$ cat src/rtl/fpaddsub_normalize_sequencer.sv
// rtl/fpaddsub_normalize_sequencer.sv - multi-cycle leading-zero normalizer with one shared shifter
module fpaddsub_normalize_sequencer #(
    parameter int MW = 26,
    parameter int EW = 8
) (
    input  logic          clk,
    input  logic          rst,
    input  logic          InValid,
    output logic          InReady,
    input  logic [MW-1:0] Sum,
    input  logic [EW-1:0] Exp,
    output logic          OutValid,
    input  logic          OutReady,
    output logic [MW-1:0] Mout,
    output logic [EW-1:0] Eout,
    output logic          Zero,
    output logic          Underflow,
    output logic [4:0]    Shift
);

    typedef enum logic [1:0] {
        IDLE   = 2'd0,
        COARSE = 2'd1,
        FINE   = 2'd2,
        DONE   = 2'd3
    } state_t;

    state_t        state;
    logic [MW-1:0] m;
    logic [EW-1:0] e;
    logic [4:0]    lz;

    // Leading-zero count of the incoming sum; the highest set bit wins, all-zero gives MW.
    always_comb begin
        lz = 5'(MW);
        for (int i = 0; i < MW; i++) begin
            if (Sum[i]) begin
                lz = 5'(MW - 1 - i);
            end
        end
    end

    // Ready only when idle; held low during reset so nothing is accepted on the reset edge.
    assign InReady = (state == IDLE) && !rst;

    assign Mout = m;
    assign Eout = e;

    // Sequencer: latch job, coarse shift by multiples of 4, fine shift plus exponent adjust, hold result.
    always_ff @(posedge clk) begin
        if (rst) begin
            state     <= IDLE;
            m         <= '0;
            e         <= '0;
            Shift     <= '0;
            Zero      <= 1'b0;
            Underflow <= 1'b0;
            OutValid  <= 1'b0;
        end else begin
            case (state)
                IDLE: begin
                    if (InValid) begin
                        Shift     <= lz;
                        Underflow <= 1'b0;
                        if (Sum == '0) begin
                            m        <= '0;
                            e        <= '0;
                            Zero     <= 1'b1;
                            OutValid <= 1'b1;
                            state    <= DONE;
                        end else begin
                            m     <= Sum;
                            e     <= Exp;
                            Zero  <= 1'b0;
                            state <= COARSE;
                        end
                    end
                end
                COARSE: begin
                    m     <= m << {Shift[4:2], 2'b00};
                    state <= FINE;
                end
                FINE: begin
                    m <= m << Shift[1:0];
                    // Compare guards the subtraction so the unsigned exponent never wraps.
                    if (e > EW'(Shift)) begin
                        e         <= e - EW'(Shift);
                        Underflow <= 1'b0;
                    end else begin
                        e         <= '0;
                        Underflow <= 1'b1;
                    end
                    OutValid <= 1'b1;
                    state    <= DONE;
                end
                DONE: begin
                    if (OutReady) begin
                        OutValid <= 1'b0;
                        state    <= IDLE;
                    end
                end
                default: state <= IDLE;
            endcase
        end
    end

endmodule

$ cat config.mk
export PLATFORM = asap7
export DESIGN_NAME = fpaddsub_normalize_sequencer
export DESIGN_NICKNAME = d
export VERILOG_FILES = /design/src/rtl/fpaddsub_normalize_sequencer.sv
export SDC_FILE = /design/constraint.sdc
export NUM_CORES = 1
export LEC_CHECK = 0
export CORE_UTILIZATION = 45
export CORNER = TC
export CTS_BUF_LIST = BUFx8_ASAP7_75t_R
export CTS_CLUSTER_SIZE = 10
export DETAILED_ROUTE_END_ITERATION = 8
export DONT_BUFFER_PORTS = 1
export PLACE_DENSITY = 0.72
export SETUP_SLACK_MARGIN = 20.0
export SYNTH_ARGS = -nofsm -noshare
export SYNTH_HDL_FRONTEND = slang
export SYNTH_SLANG_ARGS = --single-unit
export TNS_END_PERCENT = 10
$ cat constraint.sdc
# times in ps, capacitances in fF
create_clock -name clk -period 620 [get_ports clk]
set_clock_uncertainty 15 [all_clocks]
set_input_delay 31 -clock clk [delete_from_list [all_inputs] [get_ports clk]]
set_output_delay 31 -clock clk [all_outputs]
set_load 5 [all_outputs]
==> flow_summary.ini, run 1 <==
[outcome]
outcome = completed

[clock_tree]
cts-root-buf = BUFx8
htreeDepth = 2
cts_resized = 0
cts.path.max_buffers = 2
cts_tree = built
cts_num_sinks = 44
clk_pin_slew_ps = 17
cts_made_buffers = 5
clkLatencyLatePin_ps = 49

[placement]
port-buffer-count = 0
placed_area_um2 = 63.4
dpl.hpwl_um = 1340
gp_congestion = 0.656

[pwr]
p_leak_nw = 53.6
total_power_mw = 0.305
power_density_mw_per_mm2 = 4610
peakVddDrop_uv = 1950

[route]
m3_length_um = 852
post_drt_wl_per_cell_um = 2.93
via_per_inst = 9.13
drt_first_pass_iters = 5
m2_length_um = 583
routed-via-count = 5689
postRouteAntennaNets = 0
drc = 0
routed_wl_um = 1830
wl_m4_um = 311
drt_iter0_drc = 206

[worst_setup_path]
worst-path-stages = 7
slowest_delay_ps = 121
cp-endpoint = Mout[9]$_SDFFE_PP0P_
critPathBufInv = 1
cp_common_cell = AO221x1
cp_slowest_cell = DFFHQNx1
arrival_ps = 534
rr_worst_depth = 7
regToRegEndpoint = Mout[9]$_SDFFE_PP0P_
critPathRequiredTime_ps = 648
start_kind = register
endpoint_kind = register
crit_chain = INVx3 > NAND2x1 > AO221x1 > AO31x2 > OAI21x1 > AO221x1 > OA211x2
cp-startpoint = state[1]$_SDFFE_PP0P_
cp_max_fo = 34
critPathTopFamily = compound AO/OA/AOI/OAI gates
critPathKind = reg2reg
r2r_start = state[1]$_SDFFE_PP0P_
reg2reg_slack_ps = 114

[sta]
finalHoldViolCount = 0
max_slew.worst_pin.slew_ps = 226
max_slew_margin_pct = 29.2
setup_tns_ps = 0
setup_viol = 0
period_minus_slack_ps = 506
rsz0062_at_grt = false
whs_ps = 0.593
post-route-period-util_pct = 81.6
fmax_mhz = 1980
maxSlewViolCount = 0

[logic_synthesis]
synth_comb_area_leader = compound AO/OA/AOI/OAI gates
synth_fp_nets = 589
synth-seq-cells = 44
yosysSeqAreaShare_pct = 20.0
yosys.area_share.adder_pct = 1.36
netlist.top_cell.by_area = DFFHQNx1
yosysMostFrequentCell = INVx1
ys_top_cells_by_count = 64 x INVx1, 45 x AO21x1, 44 x DFFHQNx1
synth_compound_area_share_pct = 43.3
syn_inst = 548
synthSimpleGateAreaFrac_pct = 22.4
ys_async_sr_fraction_pct = 0
syn_area_um2 = 64.3
synth_cell_types = 44
synth_ff_type = DFFHQNx1
netlist.area_leader.share_pct = 20.0
ys.warnings.count = 1
synth_area_per_cell_um2 = 0.117
synth_area_leaders = DFFHQNx1 20%, OA211x2 6.7%, AO221x1 6.3%, OA21x2 6.3%, AO21x1 6.1%
synth-xor-area-share_pct = 2.24

[cells_and_area]
fin_area_um2 = 66.1
areaGrowthSynthToFinish_pct = 2.86
nets = 579
drive_gt1_share_pct = 32.8
n_antenna_cell = 0
fin_util_pct = 47.9

[floorplanning]
start_util_pct = 46.6
die_w_um = 14.0
rows = 43
core_um2 = 138
fp.dieH_um = 14.0
dieArea_um2 = 195
ioPinCount = 81

[global_routing]
grt_pass1_vias = 4901
grt_overflow = 0
grt_pass1_wl_um = 2690
track_usage_pct = 10.9
grt_max_degree = 43

[job]
cap_violations = 0

[hold_path]
holdCritPathClass = in2reg
==> routing by layer <==
layer / vias up / track usage, % / part of all wire, %
M3: 612 / 21.2 / 47
M7: - / 0 / 0
M2: 2975 / 24.4 / 32
M5: 0 / 2.53 / 4.2
M6: 0 / 0 / 0
M1: 2016 / - / -
M4: 86 / 4.78 / 17
==> state kept, by name, indices dropped and copies added, names as in the netlist <==
signal / count
Eout: 8
Mout: 26
OutValid: 1
Shift: 5
Underflow: 1
Zero: 1
state: 2
==> tightest hold or removal path: stages <==
cell,delay (ps)
BUFx2,14
AO221x1,25
INVx1,7
==> layout make-up <==
class                      instances  area, um2
clock buffer                       5      0.875
clock inverter                     1     0.0729
fill                             698       71.8
inverter                          67       3.02
multi-input combinational        390       44.6
sequential                        44       12.8
tap                               86       2.51
timing repair buffer              30       2.27
==> worst min path at each step <==
stage / startpoint / to / slack (ps) / cells past startpoint
CTS: OutReady / OutValid$_SDFFE_PP0P_ / 0.09 / 3
global placement: rst / state[1]$_SDFFE_PP0P_ / 14 / 1
floorplan: Sum[18] / Mout[18]$_SDFFE_PP0P_ / 35 / 2
finish: OutReady / OutValid$_SDFFE_PP0P_ / 0.6 / 3
global route: OutReady / OutValid$_SDFFE_PP0P_ / 0.2 / 3
detailed placement: rst / state[0]$_SDFFE_PP0P_ / 14 / 1
==> cells in the final DEF (no fill, tap or decap), types with 6 or more instances in the layout <==
master / n
INVx1: 64
AO21x1: 45
DFFHQNx1: 44
OA21x2: 40
OR3x1: 37
OA211x2: 37
AO221x1: 28
AND4x1: 24
BUFx2: 24
NAND2x1: 20
AND3x1: 15
AND2x2: 14
NOR2x1: 14
AOI21x1: 13
AO32x1: 12
OR4x1: 10
OR2x2: 10
OAI21x1: 9
AOI211x1: 8
AO211x2: 8
OA31x2: 7
BUFx3: 6
==> metrics by stage <==
step	instances	worst slack, ps
4_1_cts	623	129
6_report	623	114
2_1_floorplan	548	197
5_1_grt	623	107
3_5_place_dp	593	130
3_3_place_gp	593	137
==> where the power goes <==
group / internal, mW / switching (mW) / total [mW]
logic: 0.0555 / 0.0789 / 0.135
clock network: 0.0283 / 0.0286 / 0.0569
registers: 0.0992 / 0.0143 / 0.113
total: 0.183 / 0.122 / 0.305
==> cells by family after synthesis <==
| family | after synthesis |
|---|---|
| XOR/XNOR | 9 |
| buffers and inverters | 114 |
| flip-flops | 44 |
| AO/OA/AOI/OAI | 223 |
| AND/OR/NAND/NOR | 153 |
| adder cells (fa/ha/maj) | 5 |
==> repair_timing <==
item,4_1_cts,5_1_grt
hold buffers,24,0
hold endpoints to repair,25,0
setup buffers,0,0
Note: power is estimated with default switching activity, not from simulation.
==> run 2: changes to the inputs <==
--- a/config.mk
+++ b/config.mk
@@ -5,6 +5,7 @@
 export SDC_FILE = /design/constraint.sdc
 export NUM_CORES = 1
 export LEC_CHECK = 0
+export ABC_AREA = 1
 export CORE_UTILIZATION = 45
 export CORNER = TC
 export CTS_BUF_LIST = BUFx8_ASAP7_75t_R
==> constraint.sdc (replaced) <==
# times in ps, capacitances in fF
create_clock -name clk -period 470 [get_ports clk]
set_clock_uncertainty 15 [all_clocks]
set_input_delay 23.5 -clock clk [delete_from_list [all_inputs] [get_ports clk]]
set_output_delay 23.5 -clock clk [all_outputs]
set_load 5 [all_outputs]
==> flow_summary.ini, run 2 <==
[floorplanning]
fp.dieH_um = 13.5
start_util_pct = 46.0
die_w_um = 13.5
dieArea_um2 = 183
core_um2 = 130
ioPinCount = 81
rows = 42

[worst_setup_path]
cp_common_cell = AO21x1
cp_slowest_cell = DFFHQNx1
cp_max_fo = 11
arrival_ps = 464
critPathKind = reg2reg
critPathRequiredTime_ps = 500
endpoint_kind = register
critPathTopFamily = compound AO/OA/AOI/OAI gates
start_kind = register
slowest_delay_ps = 86
critPathBufInv = 1
crit_chain = NOR2x2 > NAND2x2 > BUFx3 > NOR2x1 > AO21x1 > NOR2x1 > AO21x1 > NOR2x1 > AO21x1 > AO22x1 > AO21x1 > OA211x2

[clock_tree]
cts_tree = built
cts_resized = 0
clkLatencyLatePin_ps = 51
cts-root-buf = BUFx8
cts_made_buffers = 5
cts_num_sinks = 44
cts.path.max_buffers = 2
clk_pin_slew_ps = 21
htreeDepth = 2

[sta]
max_slew.worst_pin.slew_ps = 186
setup_viol = 0
period_minus_slack_ps = 434
fin_ws_ps = 35.8
setup_tns_ps = 0
max_slew_margin_pct = 41.8
post-route-period-util_pct = 92.4
fmax_mhz = 2300
rsz0062_at_grt = false
finalHoldViolCount = 1
maxSlewViolCount = 0
whs_ps = -0.849

[pwr]
p_leak_nw = 54.1
power_density_mw_per_mm2 = 6470
peakVddDrop_uv = 1850

[placement]
dp_slack_ps = 35.0
gp_congestion = 0.642
dpl.hpwl_um = 1230
port-buffer-count = 0

[logic_synthesis]
ys_top_cells_by_count = 105 x AO21x1, 93 x INVx1, 75 x NOR2x1
synth_fp_nets = 609
synth_compound_area_share_pct = 39.4
yosys.area_share.adder_pct = 1.02
ys.warnings.count = 1
synthSimpleGateAreaFrac_pct = 25.3
yosysSeqAreaShare_pct = 21.5
synth_ff_type = DFFHQNx1
yosysMostFrequentCell = AO21x1
synth-xor-area-share_pct = 1.07
synth_comb_area_leader = compound AO/OA/AOI/OAI gates
synth_area_per_cell_um2 = 0.105
netlist.area_leader.share_pct = 21.5
syn_inst = 568
synth_cell_types = 34
synth-seq-cells = 44
ys_async_sr_fraction_pct = 0
netlist.top_cell.by_area = DFFHQNx1
syn_area_um2 = 59.7
synth_area_leaders = DFFHQNx1 21%, AO21x1 15%, NOR2x1 11%, OA21x2 7.0%, INVx1 6.8%

[cells_and_area]
largest_reg_flops = 26
nFillCells = 696
drive_gt1_share_pct = 26.7
areaGrowthSynthToFinish_pct = 8.05
final_common_cell = AO21x1
n_antenna_cell = 0
layout_common_cells = 105 x AO21x1, 93 x INVx1, 75 x NOR2x1
nets = 636

[global_routing]
grt_overflow = 0
track_usage_pct = 10.5
grt_max_degree = 29
grt_pass1_wl_um = 2400
grt_pass1_vias = 4727

[outcome]
violations = hold timing
outcome = complete, but fails checks

[route]
drt_first_pass_iters = 4
m2_length_um = 560
drc = 0
wl_m4_um = 229
post_drt_wl_per_cell_um = 2.32
via_per_inst = 7.60
drt_iter0_drc = 139
m3_length_um = 743
routed-via-count = 5165
postRouteAntennaNets = 0
routed_wl_um = 1580

[hold_path]
holdCritPathClass = in2reg

[job]
cap_violations = 0
==> run 2: cell count changes after synthesis, sizes merged, moves of 8 or more <==
cell    change
AOI221      +8
AND2       +16
AO21       +58
AO221      -24
OR2         -9
AO211       -8
OA211      -18
BUF        -17
AND4       -20
OR4         -9
INV        +29
OR3        -19
NOR2       +62
==> run 2: worst min-delay path: stages <==
cell and delay [ps]:
OR2x2 16, OR4x1 15, BUFx2 17, AOI21x1 8
==> run 2: final cells by class <==
cell class,instances,area [um2],share of cell area (%)
clock inverters,3,0.277,0.429
multi-input cells,399,40.0,61.9
flip-flops and latches,44,12.8,19.9
well taps,84,2.45,3.79
inverters,96,4.26,6.59
repair buffers,49,3.88,6.01
clock buffers,5,0.875,1.36
==> run 2: power by group <==
part / total [mW] / switching (mW) / leakage (nW) / internal, mW
registers: 0.138 / 0.0100 / 9.94 / 0.128
clock network: 0.0848 / 0.0449 / 1.53 / 0.0399
logic: 0.195 / 0.115 / 42.7 / 0.0793
total: 0.417 / 0.170 / 54.1 / 0.247
==> run 2: kinds of logic (layout without fill, tap and decap cells) <==
group | count (synthesis) | count (layout)
buffers and inverters | 126 | 153
flip-flops | 44 | 44
AND/OR/NAND/NOR | 170 | 171
XOR/XNOR | 4 | 4
adder cells (fa/ha/maj) | 3 | 3
AO/OA/AOI/OAI | 221 | 221
==> run 2: per-layer routing <==
layer  track usage (%)  part of all wire (%)  up-vias
M7                   0                     0        -
M6                   0                     0        0
M5                2.15                   3.0        0
M4                3.64                    14       60
M3                21.0                    47      388
M2                24.1                    35     2750
M1                   -                     -     1967
==> run 2: worst paths after layout <==
path | startpoint | endpoint | slack [ps] | cells past startpoint
min reg2reg | Mout[15]$_SDFFE_PP0P_ | Mout[15]$_SDFFE_PP0P_ | 51 | 1
max reg2reg | state[1]$_SDFFE_PP0P_ | Mout[11]$_SDFFE_PP0P_ | 36 | 12
max | state[1]$_SDFFE_PP0P_ | Mout[11]$_SDFFE_PP0P_ | 36 | 12
min | Sum[22] | Shift[2]$_SDFFE_PP0P_ | -0.8 | 4
==> run 2: what timing repair did <==
item                       CTS  global route
hold buffers                32             0
setup buffers                0             0
setup endpoints to repair    0             9
hold endpoints to repair    24             0
==> run 2: stage by stage <==
stage               util, %  hold WS, ps  std cells  power, mW  cell area [um2]
global placement       47.0         7.67        639      0.326             61.0
CTS                    49.7        0.660        679      0.415             64.5
floorplan                 -         19.4        568      0.309             59.7
finish                 49.7       -0.849        680      0.417             64.6
detailed placement     47.0         6.74        639      0.327             61.0
global route           49.7        0.785        680      0.428             64.6
